[src/rtl/switch_conditioner.sv]
// Clocked bounceless-switch front end: two-contact synchroniser, stability-count debounce FSM,
// edge pulses and press counter. Define SWITCH_CONDITIONER_ERR_EN to build illegal-contact detection.
module switch_conditioner #(
  parameter int SYNC_STAGES = 2,
  parameter int DB_CYCLES   = 16,
  parameter int CNT_W       = 8
) (
  input  logic             CLKIN,
  input  logic             RST_N,
  input  logic             NO,
  input  logic             NC,
  output logic             BQ,
  output logic             BQ_RISE,
  output logic             BQ_FALL,
  output logic [CNT_W-1:0] PRESS_CNT,
  output logic             ERR
);

  localparam int DB_W = $clog2(DB_CYCLES);
  localparam logic [DB_W-1:0] DB_LAST = DB_W'(DB_CYCLES - 1);

  typedef enum logic [1:0] {
    IDLE_LO,
    CHK_HI,
    IDLE_HI,
    CHK_LO
  } state_t;

  logic [SYNC_STAGES-1:0] no_sync_q;
  logic [SYNC_STAGES-1:0] nc_sync_q;
  logic                   no_s;
  logic                   nc_s;
  logic                   cand;

  state_t                 state_q, state_d;
  logic [DB_W-1:0]        db_cnt_q, db_cnt_d;
  logic                   bq_q, bq_d;
  logic                   rise_q, rise_d;
  logic                   fall_q, fall_d;
  logic [CNT_W-1:0]       press_cnt_q, press_cnt_d;

  // Rest position (released) is NO open / NC closed, so the chains reset to 1 / 0.
  always_ff @(posedge CLKIN or negedge RST_N) begin
    if (!RST_N) begin
      no_sync_q <= '1;
      nc_sync_q <= '0;
    end else begin
      no_sync_q <= {no_sync_q[SYNC_STAGES-2:0], NO};
      nc_sync_q <= {nc_sync_q[SYNC_STAGES-2:0], NC};
    end
  end

  assign no_s = no_sync_q[SYNC_STAGES-1];
  assign nc_s = nc_sync_q[SYNC_STAGES-1];

  // In-transit and illegal decodes both hold the current level.
  always_comb begin
    cand = bq_q;
    case ({no_s, nc_s})
      2'b01:   cand = 1'b1;
      2'b10:   cand = 1'b0;
      default: cand = bq_q;
    endcase
  end

`ifdef SWITCH_CONDITIONER_ERR_EN
  logic err_q;
  logic illegal_pre;

  // Tapping the penultimate stage lands ERR on the same edge no_s takes the illegal value.
  assign illegal_pre = ~no_sync_q[SYNC_STAGES-2] & ~nc_sync_q[SYNC_STAGES-2];

  always_ff @(posedge CLKIN or negedge RST_N) begin
    if (!RST_N) begin
      err_q <= 1'b0;
    end else begin
      err_q <= err_q | illegal_pre;
    end
  end

  assign ERR = err_q;
`else
  assign ERR = 1'b0;
`endif

  always_ff @(posedge CLKIN or negedge RST_N) begin
    if (!RST_N) begin
      state_q     <= IDLE_LO;
      db_cnt_q    <= '0;
      bq_q        <= 1'b0;
      rise_q      <= 1'b0;
      fall_q      <= 1'b0;
      press_cnt_q <= '0;
    end else begin
      state_q     <= state_d;
      db_cnt_q    <= db_cnt_d;
      bq_q        <= bq_d;
      rise_q      <= rise_d;
      fall_q      <= fall_d;
      press_cnt_q <= press_cnt_d;
    end
  end

  always_comb begin
    state_d     = state_q;
    db_cnt_d    = db_cnt_q;
    bq_d        = bq_q;
    rise_d      = 1'b0;
    fall_d      = 1'b0;
    press_cnt_d = press_cnt_q;
    case (state_q)
      IDLE_LO: begin
        if (cand) begin
          state_d  = CHK_HI;
          db_cnt_d = DB_W'(1);
        end
      end
      CHK_HI: begin
        if (!cand) begin
          state_d  = IDLE_LO;
          db_cnt_d = '0;
        end else if (db_cnt_q == DB_LAST) begin
          state_d     = IDLE_HI;
          db_cnt_d    = '0;
          bq_d        = 1'b1;
          rise_d      = 1'b1;
          press_cnt_d = press_cnt_q + CNT_W'(1);
        end else begin
          db_cnt_d = db_cnt_q + DB_W'(1);
        end
      end
      IDLE_HI: begin
        if (!cand) begin
          state_d  = CHK_LO;
          db_cnt_d = DB_W'(1);
        end
      end
      CHK_LO: begin
        if (cand) begin
          state_d  = IDLE_HI;
          db_cnt_d = '0;
        end else if (db_cnt_q == DB_LAST) begin
          state_d  = IDLE_LO;
          db_cnt_d = '0;
          bq_d     = 1'b0;
          fall_d   = 1'b1;
        end else begin
          db_cnt_d = db_cnt_q + DB_W'(1);
        end
      end
      default: begin
        state_d  = IDLE_LO;
        db_cnt_d = '0;
      end
    endcase
  end

  assign BQ        = bq_q;
  assign BQ_RISE   = rise_q;
  assign BQ_FALL   = fall_q;
  assign PRESS_CNT = press_cnt_q;

endmodule
[config.mk]
export PLATFORM = asap7
export DESIGN_NAME = switch_conditioner
export DESIGN_NICKNAME = d
export VERILOG_FILES = /design/src/rtl/switch_conditioner.sv
export SDC_FILE = /design/constraint.sdc
export NUM_CORES = 1
export LEC_CHECK = 0
export BUFFER_PORTS_ARGS = -buffer_cell BUFx3_ASAP7_75t_R
export CAP_MARGIN = 10
export CORE_MARGIN = 1
export CORE_UTILIZATION = 60
export CORNER = TC
export CTS_BUF_LIST = BUFx2_ASAP7_75t_R BUFx4_ASAP7_75t_R BUFx8_ASAP7_75t_R
export DETAILED_ROUTE_END_ITERATION = 10
export GPL_ROUTABILITY_DRIVEN = 0
export HOLD_SLACK_MARGIN = 2.0
export PLACE_DENSITY = 0.91
export SLEW_MARGIN = 10
export SYNTH_ARGS = -nofsm -noshare
export SYNTH_HDL_FRONTEND = slang
export SYNTH_SLANG_ARGS = --single-unit
[constraint.sdc]
# times in ps, capacitances in fF
create_clock -name CLKIN -period 855 [get_ports CLKIN]
set_clock_uncertainty 15 [all_clocks]
set_input_delay 85.5 -clock CLKIN [delete_from_list [all_inputs] [get_ports CLKIN]]
set_output_delay 85.5 -clock CLKIN [all_outputs]
set_load 5 [all_outputs]
==> impl_metrics.csv, run 1 <==
group,metric,value,unit
critical_path,r2r_slack,533,ps
synthesis,synth_comb_area_leader,"simple AND/OR/NAND/NOR gates",
detailed_routing,wirelength,198,um
floorplanning,die_w,6.82,um
detailed_routing,first_pass_iters,2,
global_route,grtUsagem4,2.38,%
power,swShare,33.9,%
outcome,status,"complete, no violations",
power,p_leak,12.4,nW
detailed_routing,ant_nets,0,
synthesis,synth_cell_types,22,
critical_path,crit_buf_inv,0,
synthesis,ys_ff_latch,21,
clocking,h-tree-depth,1,
clocking,cts_hold_buf,0,
synthesis,yosys.area.top_type_share,57.0,%
synthesis,yosys.area_share.xor_xnor,10.5,%
floorplanning,coreArea,21.8,um^2
floorplanning,rows,17,
timing,fin_crit,322,ps
critical_path,r2r_end,"PRESS_CNT[7]",
worst_hold_path,hold_path_end,"no_sync_q[0]",
layout,drive_above_1_share,25.2,%
critical_path,worstPathRequired,869,ps
critical_path,r2r-start,"db_cnt_q[0]",
timing,hold_viol,0,
timing,grt_setup_unrepaired,"false",
timing,clock.fmax,3100,MHz
critical_path,cp-end-kind,"flip-flop",
critical_path,critPathLaunchType,"flip-flop",
power,p_clk_share,35.4,%
clocking,cts_buffer_depth,2,
detailed_routing,drtIter0Drc,18,
layout,fin_nets,132,
global_route,busiest_layer,"M3",
timing,finalMaxSlewViolations,0,
detailed_routing,post_drt_wl_per_cell,1.23,um
timing,timing.slew.headroom,80.1,%
timing,min_period_over_period,37.7,%
clocking,clk_latency,47,ps
critical_path,path_cells,"OR3x1 -> OR3x1 -> OR4x2 -> OR5x1 -> XNOR2x1",
placement,io_buffers,14,
synthesis,synth.top_cells.by_area,"DFFASRHQNx1 57%, XNOR2x2 8.0%, INVx1 7.2%",
timing,tightest_slew,63.7,ps
placement,dp_hpwl,158,um
synthesis,synth-main-ff-cell,"DFFASRHQNx1",
critical_path,cp_top_family,"simple AND/OR/NAND/NOR gates",
flow_run,cap_viol_max_count,0,
worst_hold_path,min-delay-start,"NO",
clocking,post_cts_resized,0,
detailed_routing,vias,868,
critical_path,criticalPathCategory,"reg2reg",
floorplanning,pin_count,16,
worst_hold_path,hp-class,"in2reg",
floorplanning,die_area,46.6,um^2
critical_path,worstPathMaxFanout,7,
layout,final_cell_mix,"23 x INVx1, 21 x DFFASRHQNx1, 21 x TIEHIx1, 14 x BUFx3, 8 x OR3x1",
power,seqPwrFrac,54.4,%
timing,setup_violations,0,
clocking,cts_setup_buffers,0,
power,p_per_area,2070,nW/um^2
synthesis,synthAdderAreaFrac,0.939,%
layout,layout_commonest_cell,"INVx1",
synthesis,netlist_area,14.0,um^2
synthesis,yosys.area_share.simple,19.5,%
synthesis,synth_compound_gate_area_share,3.13,%
detailed_routing,vias_per_cell,5.39,
clocking,clock_sinks,21,
synthesis,ys_warn_count,1,
global_route,gr-usage-m2,12.6,%
critical_path,cp_slowest_cell,"DFFASRHQNx1",
power,vdd_drop_max,1.03,mV
clocking,clockRootBuffer,"BUFx2",
power,comb_power_share,10.2,%
critical_path,cp.arrival,337,ps
placement,place_ws,536,ps
global_route,grt_pass1_vias,882,
floorplanning,die_h,6.82,um
clocking,cts_made_buffers,3,
timing,setup_tns,0,ps
synthesis,synth-seq-area-share,57.0,%
global_route,grt_overflow_total,0,
critical_path,cpMostUsedCell,"OR3x1",
worst_hold_path,hold_depth,1,
timing,fin_ws,533,ps
synthesis,yosys.area.top_type,"DFFASRHQNx1",
floorplanning,start_util,64.0,%
power,intPower,0.0235,mW
layout,fillers,103,
layout,area_delta_synth_final,23.1,%
global_route,use_m3,12.8,%
synthesis,ys_async_sr_fraction,100,%
global_route,grt_max_degree,22,
synthesis,netlist_instances,91,
layout,n_antenna_cell,0,
critical_path,worst_path_largest_cell_delay,85,ps
clocking,path_clk_slew,35,ps
detailed_routing,drc,0,
global_route,grt_pass1_wl,357,um
critical_path,rr_worst_depth,5,
power,p_sw,0.0121,mW
synthesis,synth_area_per_cell,0.153,um^2
global_route,grt_usage,6.13,%
clocking,cts_tree,"done",
[how the worst max path moves through the flow]
stage	to	cells past startpoint	start
final	PRESS_CNT[7]	5	db_cnt_q[0]
after detailed placement	PRESS_CNT[7]	5	db_cnt_q[0]
after global routing	PRESS_CNT[7]	5	db_cnt_q[0]
after CTS	PRESS_CNT[7]	5	db_cnt_q[0]
after global placement	PRESS_CNT[7]	5	db_cnt_q[0]
after floorplan	PRESS_CNT[7]	5	db_cnt_q[0]
[per-stage QoR]
step | instance area (um^2) | hold WS, ps | cells | total power, mW | util, %
detailed placement | 16.9 | 32.7 | 157 | 0.0236 | 77.5
global placement | 16.9 | 31.8 | 157 | 0.0235 | 77.5
floorplan | 14.8 | 31.6 | 111 | 0.0225 | -
global route | 17.2 | 11.6 | 161 | 0.0371 | 78.8
finish | 17.2 | 16.3 | 161 | 0.0356 | 78.8
CTS | 17.2 | 15.1 | 161 | 0.0359 | 78.8
[layer usage]
layer	up-vias	wire length, um
M5	0	9
M3	43	107
M4	11	19
M7	-	0
M2	481	62
M1	333	-
M6	0	0
[sequential cells by signal (all words and copies together) (netlist names)]
signal and flops:
db_cnt_q 4, PRESS_CNT 8, BQ 1, nc_sync_q 2, BQ_FALL 1, BQ_RISE 1
no_sync_q 2, state_q 2
[synth_stat cells, types with 2 or more instances]
master / n
XNOR2x1: 2
OA21x2: 2
AND3x1: 6
AND2x2: 2
AND5x1: 2
XNOR2x2: 7
NOR2x1: 2
BUFx2: 2
DFFASRHQNx1: 21
INVx1: 23
OR3x1: 8
AND4x1: 4
[area by class of cell]
class / count / area (um^2) / area share, %
Clock buffer: 3 / 0.219 / 1.27
Timing Repair Buffer: 14 / 1.22 / 7.12
Clock inverter: 1 / 0.0583 / 0.339
Tie cell: 22 / 0.962 / 5.60
Tap cell: 34 / 0.991 / 5.77
Multi-Input combinational cell: 43 / 4.77 / 27.7
Inverter: 23 / 1.01 / 5.85
Sequential cell: 21 / 7.96 / 46.3
[logic make-up (layout without fill, tap and decap cells)]
group | Yosys count | count (layout)
other cells | 2 | 22
simple gates | 29 | 29
compound gates | 4 | 4
xor+xnor | 9 | 9
buf+inv | 25 | 41
fa+ha+maj | 1 | 1
flops | 21 | 21
[power groups by stage]
stage	logic (mW)	registers (mW)	clock network (mW)
floorplan	0.00260	0.0199	0
global placement	0.00349	0.0200	0
detailed placement	0.00356	0.0200	0
CTS	0.00356	0.0194	0.0129
global route	0.00386	0.0194	0.0138
finish	0.00362	0.0194	0.0126
No activity file was read; power rests on OpenSTA's default activity.
==> run 2: changes to the inputs <==
--- a/config.mk
+++ b/config.mk
@@ -8,13 +8,13 @@
 export BUFFER_PORTS_ARGS = -buffer_cell BUFx3_ASAP7_75t_R
 export CAP_MARGIN = 10
 export CORE_MARGIN = 1
-export CORE_UTILIZATION = 60
+export CORE_UTILIZATION = 52
 export CORNER = TC
 export CTS_BUF_LIST = BUFx2_ASAP7_75t_R BUFx4_ASAP7_75t_R BUFx8_ASAP7_75t_R
 export DETAILED_ROUTE_END_ITERATION = 10
 export GPL_ROUTABILITY_DRIVEN = 0
 export HOLD_SLACK_MARGIN = 2.0
-export PLACE_DENSITY = 0.91
+export PLACE_DENSITY = 0.85
 export SLEW_MARGIN = 10
 export SYNTH_ARGS = -nofsm -noshare
 export SYNTH_HDL_FRONTEND = slang
==> constraint.sdc (replaced) <==
# times in ps, capacitances in fF
create_clock -name CLKIN -period 295 [get_ports CLKIN]
set_clock_uncertainty 15 [all_clocks]
set_input_delay 29.5 -clock CLKIN [delete_from_list [all_inputs] [get_ports CLKIN]]
set_output_delay 29.5 -clock CLKIN [all_outputs]
set_load 5 [all_outputs]
==> run 2 against run 1 <==
Utilization decreased by 5.8 points. Hold slack lost 14 ps. Final cell count grew 8.7%. Wire length is 6.1% higher. Maximum frequency is 9.9% higher. Critical path type unchanged. Critical endpoint unchanged.
==> impl_metrics.csv, run 2 (synthesized netlist as in run 1, its figures left out) <==
group,metric,value,unit
layout,drive_above_1_share,31.7,%
timing,clock.fmax,3410,MHz
critical_path,rr_worst_depth,5,
critical_path,worstPathRequired,309,ps
floorplanning,pin_count,16,
timing,finalMaxSlewViolations,0,
layout,layout_commonest_cell,"INVx1",
placement,dp_hpwl,166,um
layout,area_delta_synth_final,30.3,%
timing,hold_viol,0,
power,p_leak,13.6,nW
worst_hold_path,hp-class,"in2async",
placement,dp.cells,162,
critical_path,cp.arrival,307,ps
clocking,clockRootBuffer,"BUFx2",
placement,post_dp_cell_area,17.2,um^2
layout,fillers,122,
placement,io_buffers,14,
detailed_routing,vias,906,
floorplanning,die_w,7.18,um
layout,design_area,18.2,um^2
power,p_per_area,5950,nW/um^2
timing,timing.slew.headroom,72.6,%
detailed_routing,post_drt_wl_per_cell,1.20,um
critical_path,r2r-start,"db_cnt_q[2]",
floorplanning,die_area,51.6,um^2
detailed_routing,wirelength,210,um
detailed_routing,drc,0,
layout,largest_reg_flops,8,
timing,setup_tns,0,ps
floorplanning,die_h,7.18,um
layout,postLayoutCoreUtil,73.0,%
clocking,cts_made_buffers,3,
critical_path,cp-end-kind,"flip-flop",
layout,fin_cells,175,
critical_path,worstPathMaxFanout,5,
flow_run,cap_viol_max_count,0,
detailed_routing,vias_per_cell,5.18,
critical_path,criticalPathCategory,"reg2reg",
floorplanning,rows,18,
global_route,grt_usage,5.35,%
timing,fin_ws,1.70,ps
timing,tightest_slew,87.5,ps
clocking,cts_buffer_depth,2,
global_route,grt_pass1_vias,859,
detailed_routing,ant_nets,0,
layout,final_cell_mix,"23 x INVx1, 21 x DFFASRHQNx1, 21 x TIEHIx1, 18 x BUFx3, 12 x BUFx2",
layout,fin_nets,144,
placement,place_ws,-1.49,ps
clocking,h-tree-depth,1,
global_route,grt_max_degree,22,
outcome,status,"complete, no violations",
critical_path,r2r_end,"PRESS_CNT[7]",
layout,n_antenna_cell,0,
timing,min_period_over_period,99.4,%
global_route,grt_overflow_total,0,
layout,seqCellArea,7.96,um^2
critical_path,r2r_slack,2,ps
global_route,grt_pass1_wl,345,um
timing,fin_crit,293,ps
detailed_routing,first_pass_iters,2,
timing,grt_setup_unrepaired,"true",
clocking,clock_sinks,21,
critical_path,critPathLaunchType,"flip-flop",
clocking,cts_tree,"done",
timing,setup_violations,0,
floorplanning,start_util,56.0,%
clocking,clk_latency,46,ps
floorplanning,coreArea,24.9,um^2
clocking,path_clk_slew,34,ps
power,vdd_drop_max,2.61,mV
detailed_routing,drtIter0Drc,10,
layout,multi_input_area,4.77,um^2
run 2: worst max path at each step:
stage                      from           end  slack (ps)  depth (start not counted)
floorplan           db_cnt_q[0]  PRESS_CNT[7]         -15                          5
global placement    db_cnt_q[1]  PRESS_CNT[7]           5                          5
detailed placement  db_cnt_q[1]  PRESS_CNT[7]          -1                          5
CTS                 db_cnt_q[2]  PRESS_CNT[7]           3                          5
global route        db_cnt_q[2]  PRESS_CNT[7]          -3                          5
finish              db_cnt_q[2]  PRESS_CNT[7]           2                          5
run 2: per-stage QoR:
step / power, mW / hold WS (ps)
after floorplan: 0.0653 / -12.2
after global placement: 0.0696 / 18.6
after detailed placement: 0.0699 / 18.7
after CTS: 0.108 / 3.64
after global routing: 0.112 / 2.59
final: 0.108 / 2.59
run 2: metal layers:
| metal | global-route usage [%] | share of wire [%] | wire length, um | up-vias |
|---|---|---|---|---|
| M1 | - | - | - | 357 |
| M2 | 10.1 | 32 | 68 | 500 |
| M3 | 11.8 | 54 | 113 | 41 |
| M4 | 1.31 | 8.6 | 18 | 8 |
| M5 | 2.85 | 4.3 | 9 | 0 |
| M6 | 0 | 0 | 0 | 0 |
| M7 | 0 | 0 | 0 | - |
run 2: worst max-delay path: stages (launching register included):
cell and delay, ps:
DFFASRHQNx1 70, OR3x1 39, OR3x1 34, OR4x2 53, OR5x1 50, XNOR2x1 14
run 2: area by class of cell:
| cell class | count | share of cell area, % |
|---|---|---|
| multi-input cells | 43 | 26.2 |
| well taps | 36 | 5.77 |
| repair buffers | 26 | 11.9 |
| flip-flops and latches | 21 | 43.8 |
| inverters | 23 | 5.53 |
| tie cells | 22 | 5.29 |
| clock buffers | 4 | 1.60 |
run 2: where the power goes:
group          internal (mW)  switching (mW)  total, mW  leakage [nW]
Clock                 0.0139          0.0238     0.0377         0.273
Combinational        0.00604         0.00967     0.0157          10.2
Sequential            0.0537         0.00116     0.0548          3.17
run 2: repair_timing:
action,CTS,global route
setup buffers,1,0
cloned,0,0
resized for setup,0,0
hold endpoints to repair,23,0
hold buffers,8,0
setup endpoints to repair,2,3
==> run 3: changes to the inputs <==
--- a/config.mk
+++ b/config.mk
@@ -15,6 +15,7 @@
 export GPL_ROUTABILITY_DRIVEN = 0
 export HOLD_SLACK_MARGIN = 2.0
 export PLACE_DENSITY = 0.85
+export SETUP_SLACK_MARGIN = 10.0
 export SLEW_MARGIN = 10
 export SYNTH_ARGS = -nofsm -noshare
 export SYNTH_HDL_FRONTEND = slang
==> constraint.sdc (replaced) <==
# times in ps, capacitances in fF
create_clock -name CLKIN -period 295 [get_ports CLKIN]
set_clock_uncertainty 15 [all_clocks]
set_input_delay 59 -clock CLKIN [delete_from_list [all_inputs] [get_ports CLKIN]]
set_output_delay 59 -clock CLKIN [all_outputs]
set_load 5 [all_outputs]
==> run 3 against run 2 <==
Wire length shrank 1.9%. Via count shrank 1.8%. Combinational power shrank 6%. Sequential power is essentially flat. Hold slack gained 6.0 ps. Setup slack gained 13 ps. Count of clock-buffer cells in the layout is the same. Largest power group unchanged.
==> impl_metrics.csv, run 3 (synthesized netlist as in run 1, its figures left out) <==
group,metric,value,unit
layout,final_cell_mix,"23 x INVx1, 21 x DFFASRHQNx1, 21 x TIEHIx1, 21 x BUFx3, 8 x OR3x1",
global_route,grt_overflow_total,0,
layout,area_delta_synth_final,29.5,%
critical_path,rr_worst_depth,5,
critical_path,cp_top_family,"simple AND/OR/NAND/NOR gates",
layout,postLayoutCoreUtil,72.6,%
power,comb_power_share,13.7,%
critical_path,crit_path_start,"db_cnt_q[0]",
timing,timing.slew.headroom,81.0,%
power,vdd_drop_max,2.83,mV
clocking,cts_made_buffers,3,
layout,design_area,18.1,um^2
detailed_routing,first_pass_iters,2,
floorplanning,coreArea,24.9,um^2
power,p_clk_share,35.1,%
critical_path,criticalPathCategory,"reg2reg",
critical_path,critPathLaunchType,"flip-flop",
critical_path,worst_path_largest_cell_delay,67,ps
critical_path,cp-end-kind,"flip-flop",
clocking,cts_tree,"done",
clocking,cts_buffer_depth,2,
timing,setup_tns,0,ps
worst_hold_path,hp-class,"in2reg",
clocking,h-tree-depth,1,
clocking,clock_sinks,21,
detailed_routing,drtIter0Drc,7,
layout,fin_nets,142,
power,intPower,0.0728,mW
timing,min_period_over_period,95.1,%
power,seqPwrFrac,51.2,%
flow_run,cap_viol_max_count,0,
detailed_routing,vias_per_cell,5.14,
timing,clock.fmax,3570,MHz
clocking,path_clk_slew,33,ps
critical_path,cp_slowest_cell,"DFFASRHQNx1",
timing,fin_ws,14.5,ps
clocking,clockRootBuffer,"BUFx2",
detailed_routing,wirelength,206,um
placement,post_dp_cell_area,17.2,um^2
global_route,grt_pass1_wl,346,um
critical_path,path_cells,"OR3x1 -> OR3x1 -> OR4x2 -> OR3x1 -> XNOR2x2",
layout,seqCellArea,7.96,um^2
floorplanning,die_h,7.18,um
power,p_per_area,5920,nW/um^2
timing,fin_crit,280,ps
detailed_routing,drc,0,
floorplanning,die_area,51.6,um^2
critical_path,worstPathMaxFanout,5,
placement,place_ws,-1.49,ps
critical_path,cpMostUsedCell,"OR3x1",
timing,whs,8.58,ps
layout,layout_commonest_cell,"INVx1",
critical_path,crit_buf_inv,0,
worst_hold_path,hold_depth,2,
power,p_sw,0.0342,mW
global_route,grt_max_degree,22,
placement,dp_hpwl,166,um
layout,fillers,124,
placement,io_buffers,14,
layout,largest_reg_flops,8,
clocking,clk_latency,46,ps
floorplanning,start_util,56.0,%
critical_path,r2r-start,"db_cnt_q[0]",
layout,drive_above_1_share,30.7,%
timing,hold_viol,0,
outcome,status,"complete, no violations",
layout,multi_input_area,4.77,um^2
detailed_routing,post_drt_wl_per_cell,1.19,um
layout,n_antenna_cell,0,
timing,tightest_slew,60.7,ps
worst_hold_path,min-delay-start,"NC",
floorplanning,rows,18,
detailed_routing,ant_nets,0,
power,p_leak,13.9,nW
global_route,grt_usage,5.35,%
critical_path,worstPathRequired,311,ps
timing,grt_setup_unrepaired,"true",
clocking,post_cts_resized,0,
timing,finalMaxSlewViolations,0,
critical_path,cp.depth,5,
floorplanning,pin_count,16,
global_route,grt_pass1_vias,851,
floorplanning,die_w,7.18,um
timing,setup_violations,0,
power,swShare,32.0,%
detailed_routing,vias,890,
critical_path,cp.arrival,296,ps
run 3: changes by cell type in the layout (fill, tap and decap cells not counted), sizes merged:
| cell | before | now |
|---|---|---|
| BUF | 30 | 28 |
run 3: through the flow:
stage               power (mW)  std cells
detailed placement      0.0699        162
finish                   0.107        173
CTS                      0.107        172
global route             0.111        173
floorplan               0.0653        111
global placement        0.0696        162
run 3: worst reg2reg max path: stages, from the launching register on:
cell and delay, ps:
DFFASRHQNx1 67, OR3x1 36, OR3x1 32, OR4x2 49, OR3x1 36, XNOR2x2 31
run 3: cell type report:
type | count | share of cell area, %
flip-flops and latches | 21 | 44.0
multi-input cells | 43 | 26.3
repair buffers | 24 | 11.4
well taps | 36 | 5.80
inverters | 23 | 5.56
tie cells | 22 | 5.32
clock buffers | 4 | 1.61
run 3: per-layer routing:
| layer | track usage, % | vias to the layer above | wire length, um | share of wire (%) |
|---|---|---|---|---|
| M3 | 11.9 | 47 | 111 | 54 |
| M4 | 1.48 | 8 | 20 | 9.7 |
| M6 | 0 | 0 | 0 | 0 |
| M7 | 0 | - | 0 | 0 |
| M5 | 2.85 | 0 | 9 | 4.4 |
| M2 | 9.90 | 482 | 64 | 31 |
| M1 | - | 353 | - | - |
run 3: worst paths after layout:
kind | to | slack [ps]
worst max-delay path | PRESS_CNT[3] | 15
worst min-delay path | nc_sync_q[0] | 9
worst max register to register | PRESS_CNT[3] | 15
worst min register to register | nc_sync_q[1] | 29
max in group asynchronous | no_sync_q[0] | 214
min in group asynchronous | PRESS_CNT[3] | 9
run 3: timing repair:
action / in CTS / in global routing
hold endpoints to repair: 21 / 0
hold buffers: 3 / 0
setup buffers: 3 / 1
pin swaps: 4 / 2
setup endpoints to repair: 6 / 3
run 3: power groups by stage:
stage | Clock [mW] | Combinational (mW) | Sequential, mW
finish | 0.0376 | 0.0147 | 0.0548
global route | 0.0407 | 0.0156 | 0.0549
CTS | 0.0381 | 0.0145 | 0.0548
detailed placement | 0 | 0.0131 | 0.0568
global placement | 0 | 0.0129 | 0.0567
floorplan | 0 | 0.00753 | 0.0578
